<file path="src/rtl/mem_arbiter_pkg.sv">
// -----------------------------------------------------------------------------
// mem_arbiter_pkg
// Shared types and constants for the ICache/DCache memory arbiter.
//   BUS_COMMAND : bus command encoding used by caches and memory.
//   OWNER       : owner of an outstanding memory tag.
//   STARVE_LIMIT_DEFAULT : ICache rejections tolerated before ICache is forced.
// -----------------------------------------------------------------------------
package mem_arbiter_pkg;

    localparam int XLEN                 = 32;
    localparam int NUM_TAGS             = 15;
    localparam int STARVE_LIMIT_DEFAULT = 4;

    typedef enum logic [1:0] {
        BUS_NONE  = 2'd0,
        BUS_LOAD  = 2'd1,
        BUS_STORE = 2'd2
    } BUS_COMMAND;

    typedef enum logic [1:0] {
        FREE   = 2'd0,
        ICACHE = 2'd1,
        DCACHE = 2'd2
    } OWNER;

endpackage

</file>
<file path="src/rtl/mem_tag_owner_table.sv">
// -----------------------------------------------------------------------------
// mem_tag_owner_table
// Remembers which cache owns each outstanding memory tag (1..15).
// Ports:
//   clock, reset          : system clock, synchronous active-high reset
//   i_rec_en/tag/owner    : record owner of a newly accepted tag
//   i_clr_en/i_clr_tag    : free a tag whose completion was delivered
//   i_lookup_tag          : tag to look up (0 reads as FREE)
//   o_lookup_owner        : current owner of i_lookup_tag
// -----------------------------------------------------------------------------
module mem_tag_owner_table
    import mem_arbiter_pkg::*;
(
    input  logic       clock,
    input  logic       reset,
    input  logic       i_rec_en,
    input  logic [3:0] i_rec_tag,
    input  OWNER       i_rec_owner,
    input  logic       i_clr_en,
    input  logic [3:0] i_clr_tag,
    input  logic [3:0] i_lookup_tag,
    output OWNER       o_lookup_owner
);

    OWNER r_entry [1:NUM_TAGS];

    // Record is applied after clear so a tag completing and being reissued in
    // the same cycle ends up owned by the new requester.
    always_ff @(posedge clock) begin
        if (reset) begin
            r_entry <= '{default: FREE};
        end else begin
            if (i_clr_en && (i_clr_tag != 4'd0))
                r_entry[i_clr_tag] <= FREE;
            if (i_rec_en && (i_rec_tag != 4'd0))
                r_entry[i_rec_tag] <= i_rec_owner;
        end
    end

    always_comb begin
        o_lookup_owner = FREE;
        if (i_lookup_tag != 4'd0)
            o_lookup_owner = r_entry[i_lookup_tag];
    end

endmodule

</file>
<file path="src/rtl/mem_arbiter.sv">
// -----------------------------------------------------------------------------
// mem_arbiter
// Shares one memory port between the ICache and DCache controllers.
// DCache has priority unless ICache has been rejected STARVE_LIMIT cycles in
// a row. Completion tags are routed back to whichever cache was accepted with
// that tag; a completion with no known owner sets the sticky tag_error.
// Ports:
//   clock, reset                         : clock, synchronous active-high reset
//   Icache_command/addr                  : ICache request
//   Dcache_command/addr/data             : DCache request
//   mem2arb_response                     : memory accept tag (0 = not accepted)
//   mem2arb_tag/data                     : memory completion (tag 0 = none)
//   arb2mem_command/addr/data            : granted request to memory
//   arb2I_response/tag/data              : ICache view of memory
//   arb2D_response/tag/data              : DCache view of memory
//   reject_I_req, reject_D_req           : requester lost arbitration
//   tag_error                            : sticky unowned-completion flag
// All outputs are combinational from inputs and registered state.
// -----------------------------------------------------------------------------
module mem_arbiter
    import mem_arbiter_pkg::*;
#(
    parameter int STARVE_LIMIT = STARVE_LIMIT_DEFAULT
) (
    input  logic             clock,
    input  logic             reset,
    input  BUS_COMMAND       Icache_command,
    input  logic [XLEN-1:0]  Icache_addr,
    input  BUS_COMMAND       Dcache_command,
    input  logic [XLEN-1:0]  Dcache_addr,
    input  logic [63:0]      Dcache_data,
    input  logic [3:0]       mem2arb_response,
    input  logic [3:0]       mem2arb_tag,
    input  logic [63:0]      mem2arb_data,
    output BUS_COMMAND       arb2mem_command,
    output logic [XLEN-1:0]  arb2mem_addr,
    output logic [63:0]      arb2mem_data,
    output logic [3:0]       arb2I_response,
    output logic [3:0]       arb2I_tag,
    output logic [63:0]      arb2I_data,
    output logic [3:0]       arb2D_response,
    output logic [3:0]       arb2D_tag,
    output logic [63:0]      arb2D_data,
    output logic             reject_I_req,
    output logic             reject_D_req,
    output logic             tag_error
);

    localparam int CNT_W = ($clog2(STARVE_LIMIT + 1) > 3) ? $clog2(STARVE_LIMIT + 1) : 3;

    logic [CNT_W-1:0] r_starve_cnt;
    logic             r_tag_error;

    logic w_i_req;
    logic w_d_req;
    logic w_starved;
    logic w_grant_i;
    logic w_grant_d;
    logic w_rec_en;
    logic w_clr_en;
    OWNER w_rec_owner;
    OWNER w_cpl_owner;

    // Requests are masked during reset so every output idles in that cycle.
    assign w_i_req   = !reset && (Icache_command != BUS_NONE);
    assign w_d_req   = !reset && (Dcache_command != BUS_NONE);
    assign w_starved = (r_starve_cnt == CNT_W'(STARVE_LIMIT));
    assign w_grant_i = w_i_req && (!w_d_req || w_starved);
    assign w_grant_d = w_d_req && !w_grant_i;

    // Only loads expect a completion, so stores never take a table entry.
    assign w_rec_en    = (mem2arb_response != 4'd0) &&
                         ((w_grant_i && (Icache_command == BUS_LOAD)) ||
                          (w_grant_d && (Dcache_command == BUS_LOAD)));
    assign w_rec_owner = w_grant_i ? ICACHE : DCACHE;
    assign w_clr_en    = !reset && (mem2arb_tag != 4'd0);

    mem_tag_owner_table u_owner_table (
        .clock          (clock),
        .reset          (reset),
        .i_rec_en       (w_rec_en),
        .i_rec_tag      (mem2arb_response),
        .i_rec_owner    (w_rec_owner),
        .i_clr_en       (w_clr_en),
        .i_clr_tag      (mem2arb_tag),
        .i_lookup_tag   (mem2arb_tag),
        .o_lookup_owner (w_cpl_owner)
    );

    // Starvation counter: counts consecutive ICache rejections, saturating.
    always_ff @(posedge clock) begin
        if (reset) begin
            r_starve_cnt <= '0;
        end else if (w_i_req && !w_grant_i) begin
            if (!w_starved)
                r_starve_cnt <= r_starve_cnt + CNT_W'(1);
        end else begin
            r_starve_cnt <= '0;
        end
    end

    always_ff @(posedge clock) begin
        if (reset)
            r_tag_error <= 1'b0;
        else if (w_clr_en && (w_cpl_owner == FREE))
            r_tag_error <= 1'b1;
    end

    // Masked by reset so the flag reads 0 in the reset cycle itself.
    assign tag_error = r_tag_error && !reset;

    always_comb begin
        arb2mem_command = BUS_NONE;
        arb2mem_addr    = '0;
        arb2mem_data    = '0;
        arb2I_response  = 4'd0;
        arb2D_response  = 4'd0;
        if (w_grant_i) begin
            arb2mem_command = Icache_command;
            arb2mem_addr    = Icache_addr;
            arb2I_response  = mem2arb_response;
        end else if (w_grant_d) begin
            arb2mem_command = Dcache_command;
            arb2mem_addr    = Dcache_addr;
            arb2mem_data    = Dcache_data;
            arb2D_response  = mem2arb_response;
        end
    end

    always_comb begin
        arb2I_tag  = 4'd0;
        arb2I_data = '0;
        arb2D_tag  = 4'd0;
        arb2D_data = '0;
        if (w_clr_en) begin
            if (w_cpl_owner == ICACHE) begin
                arb2I_tag  = mem2arb_tag;
                arb2I_data = mem2arb_data;
            end else if (w_cpl_owner == DCACHE) begin
                arb2D_tag  = mem2arb_tag;
                arb2D_data = mem2arb_data;
            end
        end
    end

    assign reject_I_req = w_i_req && !w_grant_i;
    assign reject_D_req = w_d_req && !w_grant_d;

endmodule
</file>
<file path="config.mk">
export PLATFORM = ihp-sg13g2
export DESIGN_NAME = mem_arbiter
export DESIGN_NICKNAME = d
export VERILOG_FILES = /design/src/rtl/mem_arbiter_pkg.sv /design/src/rtl/mem_tag_owner_table.sv /design/src/rtl/mem_arbiter.sv
export SDC_FILE = /design/constraint.sdc
export NUM_CORES = 1
export LEC_CHECK = 0
export BUFFER_PORTS_ARGS = -buffer_cell sg13g2_buf_2
export CELL_PAD_IN_SITES_DETAIL_PLACEMENT = 0
export CELL_PAD_IN_SITES_GLOBAL_PLACEMENT = 1
export CORE_ASPECT_RATIO = 0.6
export CORE_MARGIN = 35
export CORE_UTILIZATION = 25
export CTS_CLUSTER_DIAMETER = 120
export CTS_CLUSTER_SIZE = 6
export DETAILED_ROUTE_END_ITERATION = 10
export GPL_TIMING_DRIVEN = 0
export PLACE_DENSITY_LB_ADDON = 0.25
export SYNTH_ARGS = -nofsm -noshare
export SYNTH_HDL_FRONTEND = slang
export SYNTH_HIERARCHICAL = 1
export SYNTH_SLANG_ARGS = --single-unit
</file>
<file path="constraint.sdc">
create_clock -name clock -period 1.9 [get_ports clock]
set_clock_uncertainty 0.05 [all_clocks]
set_input_delay 0.19 -clock clock [delete_from_list [all_inputs] [get_ports clock]]
set_output_delay 0.19 -clock clock [all_outputs]
set_load 0.02 [all_outputs]
</file>
==> results summary, run 1 <==
The count of warnings emitted by yosys came out at 4. The average footprint of a synthesized cell came out at 12.5 um^2. Tracing the worst setup path back leads to its startpoint at mem2arb_tag[2]. The final routed DRC violation total came out at 0.

The path type of the worst setup path is in2out. The minimum clock period after layout is 1.97 ns. The predominant post-synthesis flop cell is sg13g2_dfrbpq_1.

The final hold slack is 0.111 ns. In this run the critical register-to-register path is captured at u_owner_table/r_entry[10]. Tap insertion was completed with 0 tapcells.

The checks that failed: setup timing. The total routing resource utilization after global routing is 11.1%. In this run, the number of DRC markers left after iteration 0 of detailed routing was 403.

The synthesized area is 7080 um^2. The floorplan die area is 57500 um^2. For this configuration, the core starts out at a cell density of 26.1%. The flop and latch count out of synthesis is 34. The floorplan die height came out at 200 um. The critical path goes through buf_4 -> buf_8 -> mux4_1 -> mux2_1 -> nand2_1 -> o21ai_1 -> buf_1 -> nor4_2 -> buf_2 -> buf_16 -> buf_8 -> buf_8 -> and2_1 -> buf_8. Together, buffers and inverters on the worst path number 8. The global-route wire length before repair is 64.8 mm. The die outline width came out at 287 um. The startpoint identified for the worst register-to-register timing path is r_starve_cnt[1]. The maximum fanout along the worst path is 8.

The largest single stage delay on the critical path is 0.23 ns. The number of cells on the worst reg-to-reg path is 11. Entering global routing, the biggest net connects 9 pins. The cell repeated most along the worst path is sg13g2_buf_8. The area of the core region is 27100 um^2. The top-level I/O count is 451.

The post-DP HPWL came out at 43.4 mm. The dominant delay contributor by cell family on the critical path is buffers and inverters. The count of placed standard cells including taps is 1097. The H-tree depth reported by CTS is 3. The total clock buffers created by CTS came out at 9.

Cells with a size suffix above 1 make up 49.5% of the layout. The final number of max-transition violations is 0. The number of buffers added to fix hold violations after cts is 0. The flow ran to the end, but the final reports show violations. Of all cell types, the one taking the most synthesized area is sg13g2_and2_1. For the worst setup path, the data arrival time is 1.73 ns. The number of nets with antenna violations after detailed routing came out at 0. The number of max-fanout violations in the final report came out at 0. The required time of the critical path is 1.66 ns. STA classifies the critical path startpoint as an input port.

The transition time at the pin with the least slew margin came out at 0.267 ns. At the end of routability-driven placement, the weighted congestion stood at 0.712. The number of hold violations in the final report is 0. The number of antenna violations at the first check in global routing is 0.

Clock tree synthesis selected as its root buffer the cell sg13g2_buf_8. Adding up every negative setup slack in the final design gives -2.60 ns. The sort of element at the end of the critical path is an output port. The aggregate routed wire length is 52.5 mm. The residual overflow from global routing is 0. The number of optimization iterations in the first detailed-route pass came out at 5.

From synthesis to final layout, the design area changed by 115%. Sorting the synthesized cells by how often they occur yields sg13g2_and2_1, sg13g2_and3_1, sg13g2_dfrbpq_1. The class of the tightest hold or removal check is in2reg. The via count of the first global-routing pass came out at 6298. The number of nets in the final layout came out at 1343. Once layout is done, the placed cells without fillers occupy 15200 um^2. TritonCTS built the clock tree. The number of cells on the critical path is 14. Static timing analysis puts the maximum clock frequency at 0.506 GHz. Setup repair after global routing could not meet its margin everywhere. Sequential cells were found to cover 23.5% of the synthesized design area. The number of antenna diodes in the final layout is 0.

The count of different cell masters after synthesis is 35. For this design the ratio of total power to cell area is 159 nW/um^2. The instance area after placement came out at 11700 um^2. The count of buffers inserted at the top-level ports is 449. After clock tree synthesis, the clock-pin slew on the worst setup and hold paths is 0.03 ns. The top-area cell type share of the netlist area is 26.8%. The critical path ends at arb2D_data[7]. The Metal4 wirelength from detailed routing is 2.37 mm. Summed over all cells, the static leakage comes to 947 nW. Yosys attributes the largest share of cell area to sg13g2_and2_1, sg13g2_dfrbpq_1, sg13g2_and3_1. The count of mapped cells out of synthesis is 568. The wire length per cell is 46.0 um. In this run the register-to-register setup slack is 0.16 ns. Yosys instantiated no cell more often than sg13g2_and2_1. For this run, the number of standard cells in the final layout without fillers is 1141.

The final worst-path cycle share is 104%. The max-capacitance violation count came out at 0. The final setup violation count came out at 96.

In the post-route analysis, the smallest setup slack over all paths is -0.0744 ns. Measured against its own limit, the worst slew margin works out to 89.4%. In the detailed route, the total length drawn on Metal3 is 22.9 mm. After detailed routing, the wire length on Metal2 is 26.6 mm. The largest buffer count on any clock path came out at 2.

Row generation in the floorplan step produced 33 rows. The maximum resistive drop on vdd is 2190 uV. The critical path's slowest cell is sg13g2_mux4_1. Clock latency on the worst-skew pair, taken at its later pin, is 0.17 ns.

The TritonCTS sink count came out at 34. The via density per instance is 5.63. The detailed router placed 6428 vias in this run.
==> how the worst min path moves through the flow <==
| stage | from | to | depth (start not counted) |
|---|---|---|---|
| 2_1_floorplan | u_owner_table/r_entry[25] | u_owner_table/r_entry[25] | 2 |
| 3_3_place_gp | u_owner_table/r_entry[27] | u_owner_table/r_entry[27] | 2 |
| 3_5_place_dp | u_owner_table/r_entry[27] | u_owner_table/r_entry[27] | 2 |
| 4_1_cts | reset | u_owner_table/r_entry[17] | 2 |
| 5_1_grt | reset | u_owner_table/r_entry[17] | 2 |
| 6_report | reset | u_owner_table/r_entry[17] | 2 |
==> stage by stage <==
step / utilization [%] / total power [mW] / worst slack [ns]
after CTS: 54.8 / 2.39 / -0.0658
after global placement: 42.1 / 1.68 / -0.272
final: 56.3 / 2.42 / -0.0744
after detailed placement: 43.3 / 1.71 / -1.12
after global routing: 56.3 / 2.50 / -0.184
after floorplan: - / 1.31 / 0.253
==> worst reg2reg max path: stages (launching register included) <==
cell	delay [ns]
sg13g2_dfrbpq_1	0.21
sg13g2_nand2b_2	0.12
sg13g2_o21ai_1	0.06
sg13g2_buf_2	0.09
sg13g2_buf_2	0.11
sg13g2_buf_1	0.11
sg13g2_buf_4	0.11
sg13g2_a21oi_2	0.12
sg13g2_nor2b_2	0.20
sg13g2_nand3_1	0.20
sg13g2_mux2_1	0.18
sg13g2_nor2_1	0.05
==> area by class of cell <==
cell class	instances	area (um^2)
Timing Repair Buffer	527	7150
Clock buffer	9	212
Tie cell	34	247
Clock inverter	6	32.7
Sequential cell	34	1670
Multi-Input combinational cell	479	5020
Buffer	43	855
Fill cell	1427	11800
Inverter	9	52.6
==> report_power, final <==
group	internal, mW	switching, mW
Combinational	0.432	0.429
Clock	0.357	0.220
Sequential	0.979	0.00251
Total	1.77	0.652
==> registers in the layout (all words and copies together) (netlist names) <==
register	count
r_tag_error	1
u_owner_table/r_entry	30
r_starve_cnt	3
==> placed cells by master, fill, tap and decap left out, drive strengths merged, types with 14 or more instances in the layout <==
| master | instances |
|---|---|
| o21ai | 26 |
| buf | 579 |
| inv | 15 |
| and2 | 209 |
| dfrbpq | 34 |
| a21oi | 20 |
| a21o | 33 |
| tiehi | 34 |
| and3 | 34 |
| nor2 | 26 |
| nand3 | 20 |
| nand2b | 14 |
| mux2 | 18 |
| nand2 | 28 |
==> kinds of logic (layout without fill, tap and decap cells) <==
kind of cell | Yosys count | count (layout) | synth area share (%)
buffers and inverters | 53 | 594 | 6.72
and+or+nand+nor | 373 | 373 | 49.2
AOI/OAI and AO/OA | 80 | 80 | 12.1
muxes | 24 | 24 | 7.85
xor gates and xnor gates | 2 | 2 | 0.410
other | 2 | 34 | 0.205
DFF | 34 | 34 | 23.5
==> layer usage <==
metal	share of wire, %	GRT usage [%]
Metal5	1.1	0.492
Metal4	4.5	1.11
Metal3	44	17.2
Metal2	51	26.4
==> timing repair <==
action	4_1_cts	5_1_grt
gates resized for setup	248	62
setup endpoints to repair	214	214
setup buffers	29	6
pin swaps	104	14
(Power assumes the default switching activity.)
==> inputs of run 2 (changes only) <==
Settings changed: RECOVER_POWER from default to 50.
==> run 2 against run 1 <==
  * The run still ends with setup timing unresolved
  * Utilization is 0.18 points lower
  * Die area stayed put
  * Global-route usage stayed put
  * Register-to-register slack worse by 0.12 ns
  * Count of clock-buffer cells in the layout stayed put
  * Flip-flop and latch count stayed put
  * First-iteration DRC count is 4.5% higher
  * Largest power group unchanged
==> results summary, run 2 (synthesis results as in run 1) <==
The final number of max-transition violations is 0. The origin of the worst setup path is mem2arb_tag[2]. The number of nets in the final layout is 1343. The multi-input logic area came out at 5020 um^2. The leakage power total is 947 nW.

The Metal4 wirelength from detailed routing is 2.50 mm. The flip-flop count of the largest register, all copies and words added came out at 30. The residual overflow from global routing is 0. The endpoint of the worst register-to-register path is u_owner_table/r_entry[10].

Max-cap violations in this run came to 0. The final RePlAce weighted congestion is 0.712. The final hold slack is 0.112 ns. The number of diodes added for antenna fixing came out at 0. Ranked by flip-flop count, first place goes to u_owner_table/r_entry. The TritonCTS sink count is 34.

The clock transition at the registers of the reported paths is 0.03 ns. Buffers inserted to repair hold after CTS numbered 0. The maximum number of pins on one net before global-route repair came out at 9. The power after layout is 2.41 mW.

The floorplan die height came out at 200 um. Setup repair after global routing could not meet its margin everywhere. The startpoint identified for the worst register-to-register timing path is r_starve_cnt[1]. The worst setup slack for register-to-register paths is 0.04 ns.

The worst setup slack after layout is -0.0755 ns. For the finished layout, the period the worst path requires is 1.98 ns. The number of well taps is 0. The number of max-fanout violations in the final report came out at 0. The count of cells along the worst register-to-register path is 11. The insertion delay to the later sink of the worst-skew pair is 0.17 ns.

The starting utilization of the core area came out at 26.1%. The violation count after the first detailed-routing iteration came out at 421. STA puts the critical path data required time at 1.66 ns. The maximum resistive drop on vdd is 2200 uV.

The floorplan die area is 57500 um^2. In this run the worst setup path terminates at arb2D_data[7]. Dividing the detail-routed wire length by the instance count gives 45.9 um.

Of all nets on the critical path, the largest fanout is 8. The post-DP HPWL is 43.4 mm. The final design utilization came out at 56.1%.

The number of antenna violations at the first check in global routing is 0. The number of optimization iterations in the first detailed-route pass came out at 4. The final setup violation count came out at 97. The post-synthesis to final-layout area growth is 115%. STA classifies the critical path endpoint as an output port. The die outline width came out at 287 um. The first global-routing pass estimated 64.8 mm of wire. The fill cell instance count of the final layout came out at 1437. Registers take 1670 um^2. The library cells used most frequently in the layout, excluding fill and tap cells, are sg13g2_buf_2, sg13g2_and2_1, sg13g2_buf_8. The H-tree depth reported by CTS came out at 3.

Row generation in the floorplan step produced 33 rows. The largest buffer count on any clock path came out at 2. The checks that failed: setup timing.

Global routing used 11.1% of the available tracks across all layers. The worst setup path is launched from an input port. The signal arrival time at the worst endpoint came out at 1.74 ns. The aggregate routed wire length came out at 52.4 mm. The via count of the first global-routing pass came to 6298. The via density per instance is 5.70. The number of standard cells in the layout, taps in and fillers out is 1141. The top-level I/O count is 451.

Static timing analysis puts the maximum clock frequency at 0.506 GHz. The transition time at the pin with the least slew margin is 0.260 ns. Headroom to the max-slew limit came out at 89.6%. The area of the core region came out at 27100 um^2.

TritonCTS built the clock tree. The largest registers in the layout are u_owner_table/r_entry: 30 flops, r_starve_cnt: 3 flops, r_tag_error: 1 flops. The number of hold violations in the final report came to 0. The flow ran to the end, but the final reports show violations.

The fraction of final layout cells sized beyond drive strength 1 is 48.1%. The min-delay analysis places its worst path in the category in2reg. In the final timing run, aggregate negative setup slack is -3.20 ns.

The Metal3 wirelength from detailed routing is 22.8 mm. In this run the power density over the cells is 159 nW/um^2. The path type of the worst setup path is in2out. Leaving out fill and tap cells, the most frequent cell in the layout is sg13g2_buf_2. The count of placed standard cells including taps is 1097. In this run the tool buffered the top-level ports with 449 buffer cells. After detailed routing, the wire length on Metal2 is 26.4 mm. The total clock buffers created by CTS came out at 9. The routed via count came out at 6509. The buffer cell driving the clock tree root is sg13g2_buf_8. The final worst-path cycle share is 104%. In this run the remaining antenna-violating nets after routing total 0. The final routed DRC violation total came out at 0.
run 2: changes by cell type in the layout (fill, tap and decap cells not counted):
cell / change
sg13g2_buf_2: -12
sg13g2_nand2b_2: -1
sg13g2_nand2b_1: +1
sg13g2_buf_1: +15
sg13g2_buf_4: -3
run 2: through the flow:
stage	area, um^2	setup WS (ns)
finish	15200	-0.0755
global route	15200	-0.184
CTS	14800	-0.0658
detailed placement	11700	-1.12
global placement	11400	-0.272
floorplan	7310	0.253
run 2: critical path, cell delays in order:
cell and delay [ns]:
sg13g2_buf_4 0.10, sg13g2_buf_8 0.10, sg13g2_mux4_1 0.23, sg13g2_mux2_1 0.15, sg13g2_nand2_1 0.05, sg13g2_o21ai_1 0.07, sg13g2_buf_1 0.11, sg13g2_nor4_2 0.12
sg13g2_buf_2 0.13, sg13g2_buf_16 0.10, sg13g2_buf_8 0.08, sg13g2_buf_8 0.08, sg13g2_and2_1 0.13, sg13g2_buf_8 0.10
run 2: worst min path at each step:
stage | slack, ns | end | from | cells after the start
floorplan | 0.23 | u_owner_table/r_entry[25] | u_owner_table/r_entry[25] | 2
global placement | 0.25 | u_owner_table/r_entry[27] | u_owner_table/r_entry[27] | 2
detailed placement | 0.25 | u_owner_table/r_entry[27] | u_owner_table/r_entry[27] | 2
CTS | 0.10 | u_owner_table/r_entry[17] | reset | 2
global route | 0.11 | u_owner_table/r_entry[17] | reset | 2
finish | 0.11 | u_owner_table/r_entry[17] | reset | 2
run 2: per-layer routing:
layer | global-route usage (%) | part of all wire (%) | vias to the layer above
Metal3 | 17.2 | 44 | 279
Metal2 | 26.4 | 50 | 3192
Metal1 | - | - | 3018
Metal4 | 1.11 | 4.8 | 20
Metal5 | 0.492 | 1.3 | -
run 2: final cells by class:
cell class                      instances  share of cell area (%)
Buffer                                 43                    5.47
Clock buffer                            9                    1.40
Clock inverter                          6                   0.215
Inverter                                9                   0.347
Multi-Input combinational cell        479                    33.0
Sequential cell                        34                    11.0
Tie cell                               34                    1.63
Timing Repair Buffer                  527                    46.9
run 2: report_power, final:
part | total, mW | internal, mW | switching [mW]
clock network | 0.577 | 0.357 | 0.220
logic | 0.855 | 0.426 | 0.429
registers | 0.981 | 0.979 | 0.00243
total | 2.41 | 1.76 | 0.651
run 2: timing repair:
action / 4_1_cts / 5_1_grt
setup buffers: 29 / 6
endpoints found under the setup margin: 214 / 214
pin swaps: 104 / 14
resized for setup: 248 / 62
